This design was run with a modified .lib file in place of the original IHP SG13G2 PDK's. Gate delays, capacitances and power were changed (see the excerpt below), so these are not the results of the original IHP SG13G2. The PDK's .lef, .gds and wire RC files are unchanged.

==> src/rtl/seven_seg_capture_if.sv <==
// Seven-segment display bus as seen by a capture block: pins in, recovered frame out.
interface seven_seg_capture_if;
    logic [6:0]  seg;
    logic [3:0]  an;
    logic [15:0] digits;
    logic [3:0]  digit_err;
    logic        frame_done;
    logic        frame_valid;

    // Scanner side drives the pins and observes the recovered frame.
    modport master (
        output seg, an,
        input  digits, digit_err, frame_done, frame_valid
    );

    // Capture side samples the pins and produces the recovered frame.
    modport slave (
        input  seg, an,
        output digits, digit_err, frame_done, frame_valid
    );
endinterface

==> src/rtl/seven_seg_capture.sv <==
// Recovers the four BCD digits shown on a multiplexed active-low 7-segment bus.
module seven_seg_capture #(
    parameter int unsigned STABLE_CYCLES = 16,
    parameter int unsigned TIMEOUT_W     = 20
) (
    input  logic               clk,
    input  logic               rst,
    seven_seg_capture_if.slave bus
);
    localparam int unsigned SEG_W  = 7;
    localparam int unsigned AN_W   = 4;
    localparam int unsigned CODE_W = 4;
    localparam int unsigned NDIG   = 4;
    localparam int unsigned CNT_W  = 8;
    localparam int unsigned DIG_W  = CODE_W * NDIG;

    localparam logic [CNT_W-1:0]     STAB_MAX = CNT_W'(STABLE_CYCLES);
    localparam logic [TIMEOUT_W-1:0] TO_MAX   = '1;

    logic [SEG_W-1:0]     s_seg, p_seg;
    logic [AN_W-1:0]      s_an, p_an;
    logic [CNT_W-1:0]     stab_cnt, stab_nxt_c;
    logic                 captured, captured_nxt_c;
    logic [NDIG-1:0]      seen, seen_nxt_c;
    logic [TIMEOUT_W-1:0] to_cnt, to_nxt_c;
    logic [DIG_W-1:0]     digits_q, digits_nxt_c;
    logic [NDIG-1:0]      err_q, err_nxt_c;
    logic                 done_q, done_nxt_c;
    logic                 valid_q, valid_nxt_c;

    logic                 sel_ok_c;
    logic [1:0]           idx_c;
    logic [NDIG-1:0]      sel_bit_c;
    logic                 changed_c;
    logic                 capture_c;
    logic [CODE_W-1:0]    code_c;
    logic                 code_err_c;

    // Pin sampling plus a one-cycle-delayed copy for change detection.
    always_ff @(posedge clk or posedge rst) begin
        if (rst) begin
            s_seg <= '1;
            s_an  <= '1;
            p_seg <= '1;
            p_an  <= '1;
        end else begin
            s_seg <= bus.seg;
            s_an  <= bus.an;
            p_seg <= s_seg;
            p_an  <= s_an;
        end
    end

    // Exactly one low anode selects a digit; anything else is idle.
    always_comb begin
        sel_ok_c = 1'b1;
        idx_c    = 2'd0;
        case (s_an)
            4'b1110: idx_c = 2'd0;
            4'b1101: idx_c = 2'd1;
            4'b1011: idx_c = 2'd2;
            4'b0111: idx_c = 2'd3;
            default: sel_ok_c = 1'b0;
        endcase
        sel_bit_c = NDIG'(1) << idx_c;
    end

    // Segment pattern to BCD; blank reads as F, unknown shapes as E with error.
    always_comb begin
        code_err_c = 1'b0;
        case (s_seg)
            7'b1000000: code_c = 4'h0;
            7'b1111001: code_c = 4'h1;
            7'b0100100: code_c = 4'h2;
            7'b0110000: code_c = 4'h3;
            7'b0011001: code_c = 4'h4;
            7'b0010010: code_c = 4'h5;
            7'b0000010: code_c = 4'h6;
            7'b1111000: code_c = 4'h7;
            7'b0000000: code_c = 4'h8;
            7'b0010000: code_c = 4'h9;
            7'b1111111: code_c = 4'hF;
            default: begin
                code_c     = 4'hE;
                code_err_c = 1'b1;
            end
        endcase
    end

    // Dwell filter, single capture per dwell, frame assembly and stale timeout.
    always_comb begin
        stab_nxt_c     = stab_cnt;
        captured_nxt_c = captured;
        seen_nxt_c     = seen;
        to_nxt_c       = to_cnt;
        digits_nxt_c   = digits_q;
        err_nxt_c      = err_q;
        done_nxt_c     = 1'b0;
        valid_nxt_c    = valid_q;

        changed_c = ({s_an, s_seg} != {p_an, p_seg});

        if (!sel_ok_c || changed_c) begin
            stab_nxt_c = '0;
        end else if (stab_cnt != STAB_MAX) begin
            stab_nxt_c = stab_cnt + CNT_W'(1);
        end

        // Fires only on the cycle the count first arrives at the threshold.
        capture_c = sel_ok_c && !captured && (stab_cnt != STAB_MAX) &&
                    (stab_nxt_c == STAB_MAX);

        if (changed_c) begin
            captured_nxt_c = 1'b0;
        end else if (capture_c) begin
            captured_nxt_c = 1'b1;
        end

        if (capture_c) begin
            to_nxt_c = '0;
        end else if (to_cnt != TO_MAX) begin
            to_nxt_c = to_cnt + TIMEOUT_W'(1);
        end

        if (capture_c) begin
            digits_nxt_c[{idx_c, 2'b00} +: CODE_W] = code_c;
            err_nxt_c[idx_c]                       = code_err_c;
            if ((seen | sel_bit_c) == '1) begin
                done_nxt_c  = 1'b1;
                seen_nxt_c  = '0;
                valid_nxt_c = 1'b1;
            end else begin
                seen_nxt_c = seen | sel_bit_c;
            end
        end else if (to_nxt_c == TO_MAX) begin
            valid_nxt_c = 1'b0;
            seen_nxt_c  = '0;
        end
    end

    // State and output registers.
    always_ff @(posedge clk or posedge rst) begin
        if (rst) begin
            stab_cnt <= '0;
            captured <= 1'b0;
            seen     <= '0;
            to_cnt   <= '0;
            digits_q <= '1;
            err_q    <= '0;
            done_q   <= 1'b0;
            valid_q  <= 1'b0;
        end else begin
            stab_cnt <= stab_nxt_c;
            captured <= captured_nxt_c;
            seen     <= seen_nxt_c;
            to_cnt   <= to_nxt_c;
            digits_q <= digits_nxt_c;
            err_q    <= err_nxt_c;
            done_q   <= done_nxt_c;
            valid_q  <= valid_nxt_c;
        end
    end

    assign bus.digits      = digits_q;
    assign bus.digit_err   = err_q;
    assign bus.frame_done  = done_q;
    assign bus.frame_valid = valid_q;

endmodule
==> src/flat_wrapper.sv <==
// flat-port wrapper written by rule: the top's interface ports become plain ports
module seven_seg_capture_flat 
#(
    parameter int unsigned STABLE_CYCLES = 16,
    parameter int unsigned TIMEOUT_W     = 20
)
  (clk, rst, bus_seg, bus_an, bus_digits, bus_digit_err, bus_frame_done, bus_frame_valid);
  seven_seg_capture_if bus_i ();
  input  logic clk;
  input  logic rst;
  input wire logic [$bits(bus_i.seg)-1:0] bus_seg;
  input wire logic [$bits(bus_i.an)-1:0] bus_an;
  output wire logic [$bits(bus_i.digits)-1:0] bus_digits;
  output wire logic [$bits(bus_i.digit_err)-1:0] bus_digit_err;
  output wire logic [$bits(bus_i.frame_done)-1:0] bus_frame_done;
  output wire logic [$bits(bus_i.frame_valid)-1:0] bus_frame_valid;
  assign bus_i.seg = bus_seg;
  assign bus_i.an = bus_an;
  assign bus_digits = bus_i.digits;
  assign bus_digit_err = bus_i.digit_err;
  assign bus_frame_done = bus_i.frame_done;
  assign bus_frame_valid = bus_i.frame_valid;
  seven_seg_capture #(.STABLE_CYCLES(STABLE_CYCLES), .TIMEOUT_W(TIMEOUT_W)) u_core (.clk(clk), .rst(rst), .bus(bus_i));
endmodule
==> config.mk <==
export PLATFORM = ihp-sg13g2
export DESIGN_NAME = seven_seg_capture_flat
export DESIGN_NICKNAME = d
export VERILOG_FILES = /design/src/rtl/seven_seg_capture_if.sv /design/src/rtl/seven_seg_capture.sv /design/src/flat_wrapper.sv
export SDC_FILE = /design/constraint.sdc
export NUM_CORES = 1
export LEC_CHECK = 0
export BUFFER_PORTS_ARGS = -buffer_cell sg13g2_buf_2
export CAP_MARGIN = 20
export CORE_MARGIN = 35
export CORE_UTILIZATION = 55
export CTS_CLUSTER_SIZE = 5
export DETAILED_ROUTE_END_ITERATION = 16
export LIB_FILES = /design/modified/sg13g2_stdcell_typ_1p20V_25C.lib
export PLACE_DENSITY = 0.8
export RECOVER_POWER = 50
export SLEW_MARGIN = 40
export SYNTH_ARGS = -nofsm -noshare
export SYNTH_HDL_FRONTEND = slang
export SYNTH_SLANG_ARGS = --single-unit
==> constraint.sdc <==
create_clock -name clk -period 4.4 [get_ports clk]
set_input_delay 0.88 -clock clk [delete_from_list [all_inputs] [get_ports clk]]
set_output_delay 0.88 -clock clk [all_outputs]
set_load 0.005 [all_outputs]
==> ihp-sg13g2_excerpts/config.mk <==
# From ihp-sg13g2/config.mk (excerpt)
# A value set with ?= is a default, which the design's own settings replace.
export DONT_USE_CELLS += \
sg13g2_lgcp_1 \
sg13g2_sighold \
sg13g2_slgcp_1 \
sg13g2_dfrbp_2
export MIN_ROUTING_LAYER    ?= Metal2
export MAX_ROUTING_LAYER    ?= Metal5
==> ihp-sg13g2_excerpts/tech.lef <==
# From ihp-sg13g2/lef/sg13g2_tech.lef (excerpt)
LAYER Metal2
  TYPE ROUTING ;
  DIRECTION VERTICAL ;
  PITCH 0.48 ;
  WIDTH 0.20 ;
END Metal2
LAYER Metal3
  TYPE ROUTING ;
  DIRECTION HORIZONTAL ;
  PITCH 0.42 ;
  WIDTH 0.20 ;
END Metal3
LAYER Metal4
  TYPE ROUTING ;
  DIRECTION VERTICAL ;
  PITCH 0.48 ;
  WIDTH 0.20 ;
END Metal4
LAYER Metal5
  TYPE ROUTING ;
  DIRECTION HORIZONTAL ;
  PITCH 0.42 ;
  WIDTH 0.20 ;
END Metal5
# From ihp-sg13g2/lef/sg13g2_stdcell.lef (excerpt)
SITE CoreSite
  CLASS CORE ;
  SIZE 0.48 BY 3.78 ;
END CoreSite
==> ihp-sg13g2_excerpts/setRC.tcl <==
# From ihp-sg13g2/setRC.tcl (excerpt)
# Resistance in kohm and capacitance in pF, per um of wire. Final timing uses extracted values instead.
set_layer_rc -layer Metal2 -resistance 2.53519E-03 -capacitance 1.69121E-04
set_layer_rc -layer Metal3 -resistance 1.54329E-03 -capacitance 1.82832E-04
set_layer_rc -layer Metal4 -resistance 6.31424E-04 -capacitance 1.66454E-04
set_layer_rc -layer Metal5 -resistance 6.84051E-04 -capacitance 8.57431E-05
set_wire_rc -signal -resistance 2.07259E-03 -capacitance 1.73072E-04
set_wire_rc -clock -resistance 2.48603E-03 -capacitance 1.44812E-04
==> ihp-sg13g2_excerpts/modified/cells.lib <==
/* modified .lib: these are not the original PDK's values */
/* Excerpt of the modified library that the flow read. It holds, for a selection of cell families,
   the type with the most instances after synthesis (run 1). Some cells of the worst setup path
   after synthesis (run 1) are included. Some of that path's arcs have their delay table, with only
   the index points near the path's slews and loads. Where several tables fit an arc's edges, the
   slowest sets its delay; tables that set no delay on this path are left out. Further tables are
   examples, with their first few index points only. Other cells, attributes and tables are omitted.
   */
/* /design/modified/sg13g2_stdcell_typ_1p20V_25C.lib (modified) */
library (sg13g2_stdcell_typ_1p20V_25C) {
  delay_model : table_lookup;
  capacitive_load_unit (1,pf);
  leakage_power_unit : "1pW";
  time_unit : "1ns";
  voltage_unit : "1V";
  nom_voltage : 1.2;
  power_lut_template (POWER_7x7ds1) {
    variable_1 : input_transition_time;
    variable_2 : total_output_net_capacitance;
  }
  lu_table_template (TIMING_DELAY_7x7ds1) {
    variable_1 : input_net_transition;
    variable_2 : total_output_net_capacitance;
  }
  power_lut_template (passive_POWER_7x1ds1) {
    variable_1 : input_transition_time;
  }
  cell (sg13g2_a21oi_1) {
    area : 9.072;
    cell_leakage_power : 230.099;
    pin (Y) {
      direction : "output";
      function : "!((A1*A2)+B1)";
    }
    pin (A1) {
      direction : "input";
      capacitance : 0.00262211;
    }
    pin (A2) {
      direction : "input";
      capacitance : 0.00265306;
    }
    pin (B1) {
      direction : "input";
      capacitance : 0.00250411;
    }
  }
  cell (sg13g2_a221oi_1) {
    area : 14.5152;
    pin (Y) {
      direction : "output";
      function : "!((A1*A2)+(B1*B2)+C1)";
      timing () {
        related_pin : "B2";
        timing_sense : negative_unate;
        timing_type : combinational;
        when : "(A1 * !A2 * B1 * !C1)";
        cell_rise (TIMING_DELAY_7x7ds1) {
          index_1 ("0.0186, 0.0966");
          index_2 ("0.001, 0.0234");
          values ( \
            "0.110556, 0.316107", \
            "0.140355, 0.347718" \
          );
        }
        cell_fall (TIMING_DELAY_7x7ds1) {
          index_1 ("0.174, 0.3294");
          index_2 ("0.001, 0.0234");
          values ( \
            "0.103438, 0.221168", \
            "0.133255, 0.276795" \
          );
        }
      }
    }
    pin (A1) {
      direction : "input";
      capacitance : 0.0025809;
    }
    pin (A2) {
      direction : "input";
      capacitance : 0.00261215;
    }
    pin (B1) {
      direction : "input";
      capacitance : 0.00254434;
    }
    pin (B2) {
      direction : "input";
      capacitance : 0.00262791;
    }
    pin (C1) {
      direction : "input";
      capacitance : 0.00248463;
    }
  }
  cell (sg13g2_and4_1) {
    area : 14.5152;
    cell_leakage_power : 167.1;
    pin (X) {
      direction : "output";
      function : "(A*B*C*D)";
      timing () {
        related_pin : "A";
        timing_sense : positive_unate;
        timing_type : combinational;
        cell_rise (TIMING_DELAY_7x7ds1) {
          index_1 ("0.0186, 0.0966");
          index_2 ("0.001, 0.0234, 0.039");
          values ( \
            "0.125161, 0.216315, 0.26644", \
            "0.158246, 0.250154, 0.30019" \
          );
        }
      }
    }
    pin (A) {
      direction : "input";
      capacitance : 0.00239347;
    }
    pin (B) {
      direction : "input";
      capacitance : 0.00252075;
    }
    pin (C) {
      direction : "input";
      capacitance : 0.0025161;
    }
    pin (D) {
      direction : "input";
      capacitance : 0.00252414;
    }
  }
  cell (sg13g2_buf_2) {
    area : 9.072;
    cell_leakage_power : 375.798;
    pin (X) {
      direction : "output";
      function : "A";
    }
    pin (A) {
      direction : "input";
      capacitance : 0.00204302;
    }
  }
  cell (sg13g2_buf_4) {
    area : 14.5152;
    pin (X) {
      direction : "output";
      function : "A";
      timing () {
        related_pin : "A";
        timing_sense : positive_unate;
        timing_type : combinational;
        cell_fall (TIMING_DELAY_7x7ds1) {
          index_1 ("0.0186, 0.0966");
          index_2 ("0.001, 0.0936");
          values ( \
            "0.0599468, 0.12158", \
            "0.0958513, 0.158453" \
          );
        }
      }
    }
    pin (A) {
      direction : "input";
      capacitance : 0.00288768;
    }
  }
  cell (sg13g2_buf_8) {
    area : 23.5872;
    pin (X) {
      direction : "output";
      function : "A";
      timing () {
        related_pin : "A";
        timing_sense : positive_unate;
        timing_type : combinational;
        cell_rise (TIMING_DELAY_7x7ds1) {
          index_1 ("0.0186, 0.0966");
          index_2 ("0.001, 0.1872");
          values ( \
            "0.0536356, 0.123563", \
            "0.0899314, 0.160987" \
          );
        }
      }
    }
    pin (A) {
      direction : "input";
      capacitance : 0.00668131;
    }
  }
  cell (sg13g2_dfrbpq_1) {
    area : 48.9888;
    cell_leakage_power : 1087.4;
    pin (Q) {
      direction : "output";
      function : "IQ";
      timing () {
        related_pin : "CLK";
        timing_sense : non_unate;
        timing_type : rising_edge;
        cell_rise (TIMING_DELAY_7x7ds1) {
          index_1 ("0.0186, 0.0966");
          index_2 ("0.001, 0.0234, 0.039");
          values ( \
            "0.189138, 0.268083, 0.320495", \
            "0.234598, 0.314239, 0.366792" \
          );
        }
      }
    }
    pin (CLK) {
      direction : "input";
      capacitance : 0.00224344;
      internal_power () {
        rise_power (passive_POWER_7x1ds1) {
          index_1 ("0.0186, 0.0966");
          values ( \
            "0.00706995, 0.00682272" \
          );
        }
      }
    }
    pin (D) {
      direction : "input";
      capacitance : 0.00114989;
    }
    pin (RESET_B) {
      direction : "input";
      capacitance : 0.00412019;
    }
    ff (IQ,IQN) {
      clear : "RESET_B'";
      clocked_on : "CLK";
      next_state : "D";
    }
  }
  cell (sg13g2_inv_1) {
    area : 5.4432;
    cell_leakage_power : 99.5451;
    pin (Y) {
      direction : "output";
      function : "!(A)";
      timing () {
        related_pin : "A";
        timing_sense : negative_unate;
        timing_type : combinational;
        cell_rise (TIMING_DELAY_7x7ds1) {
          index_1 ("0.0186, 0.0966");
          index_2 ("0.001, 0.0234, 0.039");
          values ( \
            "0.0189195, 0.0781051, 0.117886", \
            "0.0366467, 0.117189, 0.158555" \
          );
        }
      }
    }
    pin (A) {
      direction : "input";
      capacitance : 0.00263805;
    }
  }
  cell (sg13g2_mux2_1) {
    area : 18.144;
    cell_leakage_power : 379.362;
    pin (X) {
      direction : "output";
      function : "(!S*A0)+(S*A1)";
      timing () {
        related_pin : "A0";
        timing_sense : positive_unate;
        timing_type : combinational;
        cell_rise (TIMING_DELAY_7x7ds1) {
          index_1 ("0.0186, 0.0966");
          index_2 ("0.001, 0.0234");
          values ( \
            "0.099536, 0.188509", \
            "0.144279, 0.233672" \
          );
        }
      }
      internal_power () {
        related_pin : "S";
        rise_power (POWER_7x7ds1) {
          index_1 ("0.0186, 0.0966, 0.174");
          index_2 ("0.001, 0.0234");
          values ( \
            "0.00753372, 0.00784962", \
            "0.00745791, 0.00775779", \
            "0.00743201, 0.00767313" \
          );
        }
      }
    }
    pin (A0) {
      direction : "input";
      capacitance : 0.00216883;
    }
    pin (A1) {
      direction : "input";
      capacitance : 0.00225;
    }
    pin (S) {
      direction : "input";
      capacitance : 0.00393924;
    }
  }
  cell (sg13g2_nand4_1) {
    area : 10.8864;
    cell_leakage_power : 127.285;
    pin (Y) {
      direction : "output";
      function : "!(A*B*C*D)";
      timing () {
        related_pin : "C";
        timing_sense : negative_unate;
        timing_type : combinational;
        cell_fall (TIMING_DELAY_7x7ds1) {
          index_1 ("0.0966, 0.174");
          index_2 ("0.001, 0.0234");
          values ( \
            "0.113227, 0.31007", \
            "0.132584, 0.338224" \
          );
        }
      }
    }
    pin (A) {
      direction : "input";
      capacitance : 0.00255522;
    }
    pin (B) {
      direction : "input";
      capacitance : 0.0026792;
    }
    pin (C) {
      direction : "input";
      capacitance : 0.00269587;
    }
    pin (D) {
      direction : "input";
      capacitance : 0.00266941;
    }
  }
  cell (sg13g2_nor2_1) {
    area : 7.2576;
    cell_leakage_power : 142.628;
    pin (Y) {
      direction : "output";
      function : "!(A+B)";
    }
    pin (A) {
      direction : "input";
      capacitance : 0.00343597;
    }
    pin (B) {
      direction : "input";
      capacitance : 0.00329854;
    }
  }
  cell (sg13g2_nor4_2) {
    area : 21.7728;
    pin (Y) {
      direction : "output";
      function : "!(A+B+C+D)";
      timing () {
        related_pin : "A";
        timing_sense : negative_unate;
        timing_type : combinational;
        cell_rise (TIMING_DELAY_7x7ds1) {
          index_1 ("0.0186, 0.0966");
          index_2 ("0.001, 0.0468, 0.078");
          values ( \
            "0.0922993, 0.320475, 0.47351", \
            "0.113428, 0.34206, 0.495644" \
          );
        }
      }
    }
    pin (A) {
      direction : "input";
      capacitance : 0.00650753;
    }
    pin (B) {
      direction : "input";
      capacitance : 0.00646039;
    }
    pin (C) {
      direction : "input";
      capacitance : 0.00640943;
    }
    pin (D) {
      direction : "input";
      capacitance : 0.00625339;
    }
  }
  cell (sg13g2_o21ai_1) {
    area : 9.072;
    cell_leakage_power : 229.218;
    pin (Y) {
      direction : "output";
      function : "!((A1+A2)*B1)";
      timing () {
        related_pin : "A1";
        timing_sense : negative_unate;
        timing_type : combinational;
        cell_rise (TIMING_DELAY_7x7ds1) {
          index_1 ("0.0186, 0.0966");
          index_2 ("0.001, 0.0234");
          values ( \
            "0.0487943, 0.163248", \
            "0.0696043, 0.186903" \
          );
        }
      }
    }
    pin (A1) {
      direction : "input";
      capacitance : 0.00394471;
    }
    pin (A2) {
      direction : "input";
      capacitance : 0.0039085;
    }
    pin (B1) {
      direction : "input";
      capacitance : 0.00375527;
    }
  }
  cell (sg13g2_or3_1) {
    area : 12.7008;
    cell_leakage_power : 156.061;
    pin (X) {
      direction : "output";
      function : "(A+B+C)";
      timing () {
        related_pin : "A";
        timing_sense : positive_unate;
        timing_type : combinational;
        cell_rise (TIMING_DELAY_7x7ds1) {
          index_1 ("0.0186, 0.0966");
          index_2 ("0.001, 0.0234, 0.039");
          values ( \
            "0.0471262, 0.0965038, 0.128412", \
            "0.0769727, 0.126638, 0.158517" \
          );
        }
      }
    }
    pin (A) {
      direction : "input";
      capacitance : 0.00272394;
    }
    pin (B) {
      direction : "input";
      capacitance : 0.00265401;
    }
    pin (C) {
      direction : "input";
      capacitance : 0.00252323;
    }
  }
  cell (sg13g2_xnor2_1) {
    area : 14.5152;
    cell_leakage_power : 255.145;
    pin (Y) {
      direction : "output";
      function : "!(A^B)";
      timing () {
        related_pin : "A";
        timing_sense : non_unate;
        timing_type : combinational;
        cell_rise (TIMING_DELAY_7x7ds1) {
          index_1 ("0.0186, 0.0966, 0.174");
          index_2 ("0.001, 0.0234, 0.039");
          values ( \
            "0.0652753, 0.223698, 0.331616", \
            "0.0983254, 0.2623, 0.370655", \
            "0.118857, 0.29564, 0.404932" \
          );
        }
      }
      internal_power () {
        related_pin : "B";
        rise_power (POWER_7x7ds1) {
          index_1 ("0.0186, 0.0966, 0.174");
          index_2 ("0.001, 0.0234, 0.039");
          values ( \
            "0.0046137, 0.00459453, 0.00448986", \
            "0.00441813, 0.00450957, 0.00448735", \
            "0.00442137, 0.00451765, 0.00448576" \
          );
        }
      }
    }
    pin (A) {
      direction : "input";
      capacitance : 0.00522826;
    }
    pin (B) {
      direction : "input";
      capacitance : 0.00473213;
    }
  }
}
The following results are with the modified .lib, not the original.
======== Use of the excerpt's cells after synthesis (run 1) ========
cells by type
  library cell                   number  total area (um2)
  dfrbpq_1                       77      3,772.1
  inv_1                          44      239.5
  a21oi_1                        22      199.6
  mux2_1                         21      381.0
  xnor2_1                        21      304.8
  nand4_1                        18      196.0
  nor2_1                         17      123.4
  buf_2                          14      127.0
  o21ai_1                        10      90.7
  a221oi_1                       8       116.1
  and4_1                         8       116.1
  or3_1                          5       63.5
  buf_4                          2       29.0
  buf_8                          1       23.6
  nor4_2                         1       21.8
  types not in the excerpt (16)  82      814.6
  total                          351     6,618.9

======== Worst setup path after synthesis (run 1), arc by arc ========
OpenSTA, ideal clock, no wires.
launch
  kind .................................... flip-flop to flip-flop
  clock arrival at the launching flip-flop .. 0.0000 ns
arcs
  library cell  arc       edges         input slew (ns)  fanout  load (pF)  cell delay (ns)
  dfrbpq_1      CLK -> Q  rise -> rise  0.0000           1       0.0068     0.1987
  buf_8         A -> X    rise -> rise  0.0477           7       0.0213     0.0748
  nand4_1       B -> Y    rise -> fall  0.0245           1       0.0028     0.0942
  buf_4         A -> X    fall -> fall  0.0871           6       0.0238     0.1068
  nor4_2        A -> Y    fall -> rise  0.0336           5       0.0140     0.1611
  nand4_1       C -> Y    rise -> fall  0.1596           1       0.0028     0.1451
  buf_4         A -> X    fall -> fall  0.0880           5       0.0142     0.1008
  a221oi_1      B2 -> Y   fall -> rise  0.0272           5       0.0134     0.2279
  a221oi_1      B2 -> Y   rise -> fall  0.2414           1       0.0012     0.1173
end of the path
  arrival time ............................ 1.2267 ns
  required time ........................... 4.2326 ns
  path slack .............................. 3.0058 ns

The following results are with the modified .lib, not the original.
==> results.md, run 1 <==
- Status: finished, violations left
- Failing checks: fanout limit
- Area delta synth->final: 9.81%
- Inst Count DP: between 300 and 400
- Power Dens Cells: 139 nW/um^2
- Reg2Reg Setup Slack: approximately 2300 ps
- Initial antenna violation count: 0
- Initial Util: 57.1%
- Hold Crit Class: reg2reg
- DP Wirelength: 8.22 mm
- Die height: between 150 and 200 um
- CTS tree: done
- Worst Tran Pin Value: approximately 490 ps
- Setup crit end kind: register
- Final worst path period need: around 2000 ps
- GPL Wtd Cong: roughly 0.5
- Top FF cell, synth: dfrbpq_1
- Sw Ratio: between 10% and 20%
- DRT Pass-1 Iters: 4
- Compound-gate portion of the synthesized area: under 10%
- GR Overflow Total: 0
- Synthesized flop and latch total: 77
- Mapped Cells: roughly 350
- Cell leakage power: 397 nW
- IO Count: 35
- # diodes: 0
- GRT Total Usage: under 10%
- CTS Root Cell: buf_4
- Post-synthesis mux area share: around 5.8%
- CTS buffer count: 17
- First-pass GRT wire length: 17.0 mm
- Final Power: a little over 1 mW
- Largest net degree at the start of global routing: 17
- Setup Crit Path Kind: reg2reg
- Crit path largest cell delay: a little over 400 ps
- Max Slew Vio Count: 0
- R2R depth: 5
- WP buf/inv: 0
- CP max-delay cell: nand4_1
- Distinct cell type count after synthesis: 31
- Ratio of cells with drive above 1 in the final layout: 11.1%
- Sequential share of power: about 60%
- Port Buffers: 34
- Row count: 28
- Vias: 2,588
- Drt wl/cell: ~26 um
- DR DRC count: 0
- Worst path depth: 5
- Critical path cell sequence: nand4_1 > nor4_2 > nand4_1 > a221oi_1 > a221oi_1
- Syn nets: 364
- CTS max path bufs: 2
- Worst VDD drop: approximately 1100 uV
- Comb pwr share: around 3%
- Clk pin slew, worst setup/hold paths: around 30 ps
- CP startpoint: u_core.to_cnt[0]$_DFF_PP0_
- Internal: approximately 0.83 mW
- Fin Hold WS: between 200 and 300 ps
- Mapped Area: between 6000 and 7000 um^2
- Top cells by area, synth: dfrbpq_1 57%, mux2_1 5.8%, xnor2_1 4.6%
- Largest family of logic cells by synthesized area: simple AND/OR/NAND/NOR gates
- Design area: between 7000 and 8000 um^2
- NetSw: between 0.15 and 0.2 mW
- H-tree depth: 4
- CTS Hold Bufs: 0
- Final Non-Filler Cells: about 400
- Yosys top cell area share: 57.0%
- Max-slew headroom: about four fifths
- DP Area: ~6900 um^2
- Postcts setup bufs: 0
- Die W: about 180 um
- Initial DRC Count: ~170
- F_max: 487 MHz
- # setup viols final: 0
- CP max FO: 8
- R2R Path End: u_core.seen[0]$_DFFE_PP0P_
- Latest clock arrival within the worst-skew pair: roughly 290 ps
- Yosys warnings: 1
- Final Skew: approximately 3.8 ps
- Clock power share: about 37%
- Crit path DAT: 2160 ps
- Vias in the first global route: 2,670
- Sum Neg Setup Slack: 0 ps
- Pins over their fanout limit: 1
- Setup crit start kind: register
- Xor and xnor area share after synthesis: about 6.4%
- Final period utilization: about 47%
- Reg2Reg Launch Point: u_core.to_cnt[0]$_DFF_PP0_
- Number of max-cap violations: 0
- Clk sinks: 77
- Fillers: about 600
- TAP cells: 0
- Crit path capture: u_core.seen[0]$_DFFE_PP0P_
- Critical Path RT: approximately 4500 ps
- Final hold violations: 0
- Post_cts resized: 0
- Seq/Total Area, Yosys: 57.0%
- Routed wire length: 10.6 mm
- Die area: ~32,000 um^2
- Simple-gate share of the synthesized area: between 10% and 20%
- Routed Antenna Nets: 0
- Avg Inst Size Synth: approximately 19 um^2
- Largest delay share family, worst path: simple AND/OR/NAND/NOR gates
- Via/cell ratio: around 6.4
- RSZ-0062 raised after global routing: false
- Fin nets: 419
- Core area: roughly 12,000 um^2
- Leading area contributor after synthesis: dfrbpq_1
==> logic make-up (layout without fill, tap and decap cells) <==
kind of cell	Yosys count	in the layout
AO/OA/AOI/OAI	45	45
XOR/XNOR	29	29
buffers and inverters	67	123
flip-flops	77	77
multiplexers	21	21
AND/OR/NAND/NOR	112	112
==> power groups by stage <==
stage	registers [mW]	clock network, mW	logic [mW]
final	0.611	0.372	0.0306
after detailed placement	0.616	0	0.0308
after floorplan	0.613	0	0.0234
after global placement	0.616	0	0.0290
after global routing	0.611	0.404	0.0345
after CTS	0.611	0.379	0.0310
==> through the flow <==
step,setup slack (ps),util [%]
after floorplan,2220,-
after global placement,2460,59.4
after detailed placement,2360,59.4
after CTS,2370,63.0
after global routing,2130,62.8
final,2350,62.8
==> per-layer routing <==
layer / global-route usage [%] / up-vias / wire [um]
Metal1: - / 1370 / -
Metal2: 11.9 / 1148 / 5700
Metal3: 7.08 / 70 / 4560
Metal4: 0.0416 / 0 / 302
Metal5: 0 / - / 0
==> synthesized netlist by cell type, types with 3 or more instances <==
cell      number
and2_1         4
nand4_1       18
nor2_1        17
nor3_1        11
inv_1         44
xnor2_1       21
nand2_1       14
nor4_1         6
dfrbpq_1      77
xor2_1         8
a21oi_1       22
nand3_1       12
buf_2         14
buf_1          6
and4_1         8
a221oi_1       8
nand3b_1       3
or3_1          5
mux2_1        21
nor2b_1        6
o21ai_1       10
==> layout by cell type, fill, tap and decap left out, types with 4 or more instances in the layout <==
master	n
and4_1	8
and2_1	4
nor2_1	17
xnor2_1	21
a221oi_1	8
o21ai_1	10
nor2b_1	6
nand3_1	12
nor4_1	6
nand2_1	14
or3_1	5
nand4_1	18
xor2_1	8
buf_2	27
dfrbpq_1	77
mux2_1	21
buf_1	32
inv_1	47
buf_8	16
nor3_1	12
a21oi_1	23
==> worst min path at each step <==
stage | startpoint | end | slack [ps] | cells after the start
floorplan | u_core.s_an[0]$_DFF_PP1_ | u_core.p_an[0]$_DFF_PP1_ | 230 | 0
global placement | u_core.s_an[3]$_DFF_PP1_ | u_core.p_an[3]$_DFF_PP1_ | 270 | 0
detailed placement | u_core.s_an[3]$_DFF_PP1_ | u_core.p_an[3]$_DFF_PP1_ | 270 | 0
CTS | u_core.s_an[3]$_DFF_PP1_ | u_core.p_an[3]$_DFF_PP1_ | 280 | 0
global route | u_core.s_an[3]$_DFF_PP1_ | u_core.p_an[3]$_DFF_PP1_ | 300 | 0
finish | u_core.s_an[3]$_DFF_PP1_ | u_core.p_an[3]$_DFF_PP1_ | 280 | 0
==> cell type report <==
| cell class | count | area, um^2 | share of cell area, % |
|---|---|---|---|
| Clock buffer | 17 | 392 | 5.39 |
| Clock inverter | 3 | 16.3 | 0.225 |
| Inverter | 44 | 240 | 3.30 |
| Multi-Input combinational cell | 207 | 2370 | 32.6 |
| Sequential cell | 77 | 3770 | 51.9 |
| Timing Repair Buffer | 59 | 477 | 6.57 |
==> flip-flops by register name (all words and copies together), names as in the netlist, 4 cells and up <==
signal                cells
u_core.to_cnt            20
u_core.bus.digits        16
u_core.stab_cnt           8
u_core.p_seg              7
u_core.s_seg              7
u_core.bus.digit_err      4
u_core.p_an               4
u_core.s_an               4
u_core.seen               4
Note: power is estimated with default switching activity, not from simulation.
==> run 2: changes to the inputs <==
--- a/config.mk
+++ b/config.mk
@@ -8,11 +8,11 @@
 export BUFFER_PORTS_ARGS = -buffer_cell sg13g2_buf_2
 export CAP_MARGIN = 20
 export CORE_MARGIN = 35
-export CORE_UTILIZATION = 55
+export CORE_UTILIZATION = 53
 export CTS_CLUSTER_SIZE = 5
 export DETAILED_ROUTE_END_ITERATION = 16
 export LIB_FILES = /design/modified/sg13g2_stdcell_typ_1p20V_25C.lib
-export PLACE_DENSITY = 0.8
+export PLACE_DENSITY = 0.81
 export RECOVER_POWER = 50
 export SLEW_MARGIN = 40
 export SYNTH_ARGS = -nofsm -noshare
==> constraint.sdc (replaced) <==
create_clock -name clk -period 1.8 [get_ports clk]
set_input_delay 0.36 -clock clk [delete_from_list [all_inputs] [get_ports clk]]
set_output_delay 0.36 -clock clk [all_outputs]
set_load 0.005 [all_outputs]
The following results are with the modified .lib, not the original.
==> run 2 against run 1 <==
Compared with the run above: the flow still finishes with violations (fanout limit); cell count is 1.5% higher; die area is 2.3% higher; clock skew hardly changed; flip-flop and latch count stayed put; sequential share of layout area is 0.49 points lower; core utilization is 0.50 points lower; critical path depth stayed put; final area is 0.95% higher; via count is 0.97% higher; clock-buffer cell count stayed put; worst hold slack worse by 98 ps; largest cell class unchanged.
==> results.md, run 2 (same netlist as run 1, synthesis figures left out) <==
- Status: finished, violations left
- Failing checks: fanout limit
- DP Wirelength: 8.14 mm
- Max Slew Vio Count: 0
- RSZ-0062 raised after global routing: false
- TAP cells: 0
- CP max-delay cell: a221oi_1
- WL Metal4: 175 um
- CTS tree: done
- Number of max-cap violations: 0
- GR Overflow Total: 0
- Final hold violations: 0
- Max layer used: Metal4
- Cells on Worst Hold Path: 2
- GRT Total Usage: about 4.4%
- Setup crit end kind: register
- F_max: between 600 and 700 MHz
- Drt wl/cell: ~25 um
- Final worst path period need: between 1500 and 2000 ps
- Routed Antenna Nets: 0
- Area delta synth->final: 10.9%
- FF+latch area: between 3000 and 4000 um^2
- CTS max path bufs: 2
- WL Metal2: between 5 and 6 mm
- Via/cell ratio: 6.33
- IO Count: 35
- Hold Crit Class: in2reg
- # diodes: 0
- Power Dens Cells: about 340 nW/um^2
- Die W: between 150 and 200 um
- DR DRC count: 0
- Initial antenna violation count: 0
- Pins over their fanout limit: 1
- Setup Crit Path Kind: reg2reg
- Metal3 wire length: ~4.6 mm
- Inst Count DP: about 390
- # setup viols final: 0
- Largest delay share family, worst path: simple AND/OR/NAND/NOR gates
- Initial DRC Count: between 150 and 200
- Fin nets: 425
- Routed wire length: between 10 and 15 mm
- Worst path depth: 5
- Crit path DAT: between 1500 and 2000 ps
- Vias: ~2,600
- Worst Tran Pin Value: 360 ps
- CP max FO: 5
- Critical Path RT: approximately 1900 ps
- CTS Root Cell: buf_4
- Die area: between 30,000 and 40,000 um^2
- Row count: 28
- CTS buffer count: 17
- Initial Util: approximately 56%
- Area of the multi-input gates: ~2400 um^2
- Most common cell after layout, fill and taps aside: dfrbpq_1
- Largest net degree at the start of global routing: 17
- Max-slew headroom: between 80% and 90%
- H-tree depth: 4
- Latest clock arrival within the worst-skew pair: between 200 and 300 ps
- Core area: 11,800 um^2
- Sum Neg Setup Slack: 0 ps
- Clk pin slew, worst setup/hold paths: approximately 30 ps
- Port Buffers: 34
- Most frequent cells in the layout: 77 x dfrbpq_1, 47 x inv_1, 34 x buf_2
- First-pass GRT wire length: 17.0 mm
- Die height: about 180 um
- Final Skew: roughly 3.4 ps
- Vias in the first global route: ~2,700
- Cell leakage power: just over 400 nW
- Ratio of cells with drive above 1 in the final layout: a little over an eighth
- DRT Pass-1 Iters: 4
- Worst VDD drop: between 5000 and 6000 uV
- Postcts setup bufs: 0
- Post_cts resized: 0
- Largest register FFs: 20
- R2R depth: 5
- Final Non-Filler Cells: approximately 410
- CTS Hold Bufs: 0
- Top reg by flops: u_core.to_cnt
- Final period utilization: between 90% and 100%
- Fillers: 583
- Setup crit start kind: register
- Crit path largest cell delay: 360 ps
- WP buf/inv: 0
- Fin Hold WS: roughly 180 ps
- GPL Wtd Cong: about 0.50
- Critical path cell sequence: nand4_1 > nor4_2 > nand4_1 > a221oi_1 > a221oi_1
- Clk sinks: between 70 and 80
run 2: path summary, 6_finish.rpt:
path	from	end	slack, ps
worst max-delay path	u_core.to_cnt[10]$_DFF_PP0_	u_core.seen[2]$_DFFE_PP0P_	140
worst min-delay path	bus_seg[6]	u_core.s_seg[6]$_DFF_PP1_	180
worst max register to register	u_core.to_cnt[10]$_DFF_PP0_	u_core.seen[2]$_DFFE_PP0P_	140
worst min register to register	u_core.s_an[1]$_DFF_PP1_	u_core.p_an[1]$_DFF_PP1_	270
max in group asynchronous	rst	u_core.bus.digits[7]$_DFFE_PP1P_	850
min in group asynchronous	rst	u_core.s_an[3]$_DFF_PP1_	330
run 2: cell type report:
type | instances | area share [%]
clock buffer | 17 | 5.34
sequential | 77 | 51.4
multi-input combinational | 207 | 32.5
inverter | 44 | 3.26
clock inverter | 3 | 0.223
timing repair buffer | 65 | 7.27
run 2: metal layers:
metal	vias to the layer above	track usage (%)
Metal1	1382	-
Metal2	1190	10.7
Metal3	41	7.28
Metal4	0	0
Metal5	-	0
run 2: where the power goes:
group	switching, mW	total (mW)	internal [mW]
clock network	0.366	0.895	0.529
logic	0.0492	0.0740	0.0247
registers	0.0128	1.49	1.48
total	0.428	2.46	2.03
run 2: worst reg2reg max path, stage delays in order, from the launching register on:
cell	delay [ps]
dfrbpq_1	260
nand4_1	270
nor4_2	240
nand4_1	190
a221oi_1	360
a221oi_1	160
run 2: stage by stage:
stage                     worst slack, ps  utilization, %  total power [mW]  instance area (um^2)
final                                 139            62.3              2.46                  7340
after global routing                 15.1            62.3              2.56                  7340
after CTS                             170            62.3              2.49                  7340
after detailed placement              188            58.8              1.58                  6930
after global placement                256            58.8              1.58                  6930
after floorplan                       144               -              1.56                  6620
==> run 3: changes to the inputs <==
--- a/config.mk
+++ b/config.mk
@@ -8,11 +8,11 @@
 export BUFFER_PORTS_ARGS = -buffer_cell sg13g2_buf_2
 export CAP_MARGIN = 20
 export CORE_MARGIN = 35
-export CORE_UTILIZATION = 53
+export CORE_UTILIZATION = 55
 export CTS_CLUSTER_SIZE = 5
 export DETAILED_ROUTE_END_ITERATION = 16
 export LIB_FILES = /design/modified/sg13g2_stdcell_typ_1p20V_25C.lib
-export PLACE_DENSITY = 0.81
+export PLACE_DENSITY = 0.8
 export RECOVER_POWER = 50
 export SLEW_MARGIN = 40
 export SYNTH_ARGS = -nofsm -noshare
==> constraint.sdc (replaced) <==
create_clock -name clk -period 1.55 [get_ports clk]
set_input_delay 0.31 -clock clk [delete_from_list [all_inputs] [get_ports clk]]
set_output_delay 0.31 -clock clk [all_outputs]
set_load 0.005 [all_outputs]
The following results are with the modified .lib, not the original.
==> run 3 against run 2 <==
Compared with the run above: the run still ends with fanout limit unresolved; sequential share of layout area down 0.90 points; clock skew down 1.0 ps; cell count grew 3.9%; via count is 2.3% higher; routed wire length shrank 0.18%; power grew 16%; flip-flop and latch count did not move; setup slack got worse by 52 ps; register-to-register slack got worse by 50 ps; clock power up 15%; die area is 2.2% lower; clock-buffer cell count stayed put; critical path type unchanged; largest power group unchanged.
==> results.md, run 3 (same netlist as run 1, synthesis figures left out) <==
- Largest register FFs: 20
- Internal: around 2.4 mW
- IO Count: 35
- Area of the multi-input gates: about 2400 um^2
- Inst Count DP: about 400
- Initial antenna violation count: 0
- Via/cell ratio: about 6.2
- Initial Util: 57.1%
- Clk pin slew, worst setup/hold paths: about 30 ps
- NetSw: between 0.4 and 0.5 mW
- FF+latch area: roughly 3800 um^2
- # diodes: 0
- Comb pwr share: 3.3%
- Fin nets: about 440
- Status: finished, violations left
- Worst VDD drop: approximately 13,000 uV
- Die area: approximately 32,000 um^2
- TAP cells: 0
- Hold Crit Class: in2reg
- CTS Hold Bufs: 0
- Final worst path period need: 1460 ps
- Max-slew headroom: 90.6%
- Ratio of cells with drive above 1 in the final layout: 14.5%
- Vias in the first global route: about 2,700
- Final period utilization: a little over nine tenths
- DRT Pass-1 Iters: 4
- Row count: 28
- Vias: 2,672
- Worst Tran Pin Value: between 200 and 250 ps
- GRT Total Usage: around 4.5%
- DP Wirelength: around 8 mm
- Sw Ratio: 17.1%
- # setup viols final: 0
- Number of max-cap violations: 0
- Setup crit start kind: register
- Setup Crit Path Kind: reg2reg
- GR Overflow Total: 0
- RSZ-0062 raised after global routing: true
- Pins over their fanout limit: 1
- CP max FO: 6
- Critical Path RT: ~1700 ps
- Top reg by flops: u_core.to_cnt
- Pre-CTS setup slack: 37.7 ps
- Sequential share of power: roughly three fifths
- Final Power: ~2.9 mW
- Core area: roughly 12,000 um^2
- DR DRC count: 0
- Failing checks: fanout limit
- Most frequent cells in the layout: 77 x dfrbpq_1, 47 x inv_1, 41 x buf_1
- Routed Antenna Nets: 0
- First-pass GRT wire length: around 17 mm
- Initial DRC Count: just under 100
- Cell leakage power: around 400 nW
- Die W: around 180 um
- Latest clock arrival within the worst-skew pair: between 200 and 300 ps
- Port Buffers: 34
- Setup crit end kind: register
- CTS tree: done
- CTS Root Cell: buf_4
- Worst setup margin: between 80 and 90 ps
- F_max: about 680 MHz
- GPL Wtd Cong: 0.499
- Clk sinks: slightly below 80
- CTS max path bufs: 2
- Clock power share: a little over a third
- Final Non-Filler Cells: around 430
- Power Dens Cells: about 380 nW/um^2
- Drt wl/cell: 24.4 um
- H-tree depth: 4
- Max Slew Vio Count: 0
- Final hold violations: 0
- Largest net degree at the start of global routing: 17
- CTS buffer count: 17
- Area delta synth->final: 12.8%
- Routed wire length: around 10 mm
- Crit path DAT: ~1600 ps
- Fillers: 561
- Most common cell after layout, fill and taps aside: dfrbpq_1
- Final Skew: about 2.4 ps
- Die height: 180 um
run 3: changes by cell type in the layout (fill, tap and decap cells not counted):
cell | previous run | this run
and2_1 | 4 | 3
and2_2 | 0 | 1
and4_1 | 8 | 7
and4_2 | 0 | 1
buf_1 | 31 | 41
buf_2 | 34 | 40
run 3: path summary, 6_finish.rpt:
path                                         startpoint                                 to  slack, ps  cells after the start
max                        u_core.stab_cnt[1]$_DFF_PP0_         u_core.seen[3]$_DFFE_PP0P_         90                      6
min reg2reg                   u_core.s_seg[4]$_DFF_PP1_          u_core.p_seg[4]$_DFF_PP1_        300                      0
max reg2reg                u_core.stab_cnt[1]$_DFF_PP0_         u_core.seen[3]$_DFFE_PP0P_         90                      6
min                                          bus_seg[3]          u_core.s_seg[3]$_DFF_PP1_        120                      2
max in group asynchronous                           rst  u_core.bus.digits[15]$_DFFE_PP1P_        730                      4
min in group asynchronous                           rst          u_core.p_seg[4]$_DFF_PP1_        360                      2
run 3: layout make-up:
class	count	share of cell area, %
Sequential cell	77	50.5
Inverter	44	3.21
Clock inverter	3	0.219
Timing Repair Buffer	81	8.84
Multi-Input combinational cell	207	32.0
Clock buffer	17	5.25
run 3: metal layers:
layer / routed length (um) / track usage [%]
Metal5: 0 / 0
Metal4: 181 / 0
Metal3: 4730 / 7.47
Metal2: 5540 / 11.1
run 3: power by group through the flow:
stage	clock network [mW]	logic, mW	registers [mW]
4_1_cts	1.06	0.0942	1.73
6_report	1.03	0.0939	1.73
3_3_place_gp	0	0.0891	1.74
5_1_grt	1.13	0.106	1.73
3_5_place_dp	0	0.0938	1.75
2_1_floorplan	0	0.0664	1.74
run 3: critical path, stage by stage (launching register included):
cell,delay [ps]
dfrbpq_1,260
and4_2,260
nand3_1,140
a21oi_2,130
nand4_1,130
buf_1,170
a221oi_1,190
run 3: metrics by stage:
| stage | cell area [um^2] | setup TNS (ps) | hold slack (ps) | utilization (%) |
|---|---|---|---|---|
| floorplan | 6620 | 0 | 230 | - |
| global placement | 7000 | 0 | 277 | 60.4 |
| detailed placement | 7000 | 0 | 285 | 60.4 |
| CTS | 7410 | 0 | 106 | 64.0 |
| global route | 7470 | -50.3 | 90.3 | 64.5 |
| finish | 7470 | 0 | 124 | 64.5 |
run 3: timing repair:
item / CTS / global route
endpoints found under the setup margin: 0 / 29
resized for setup: 0 / 3
setup buffers: 0 / 7
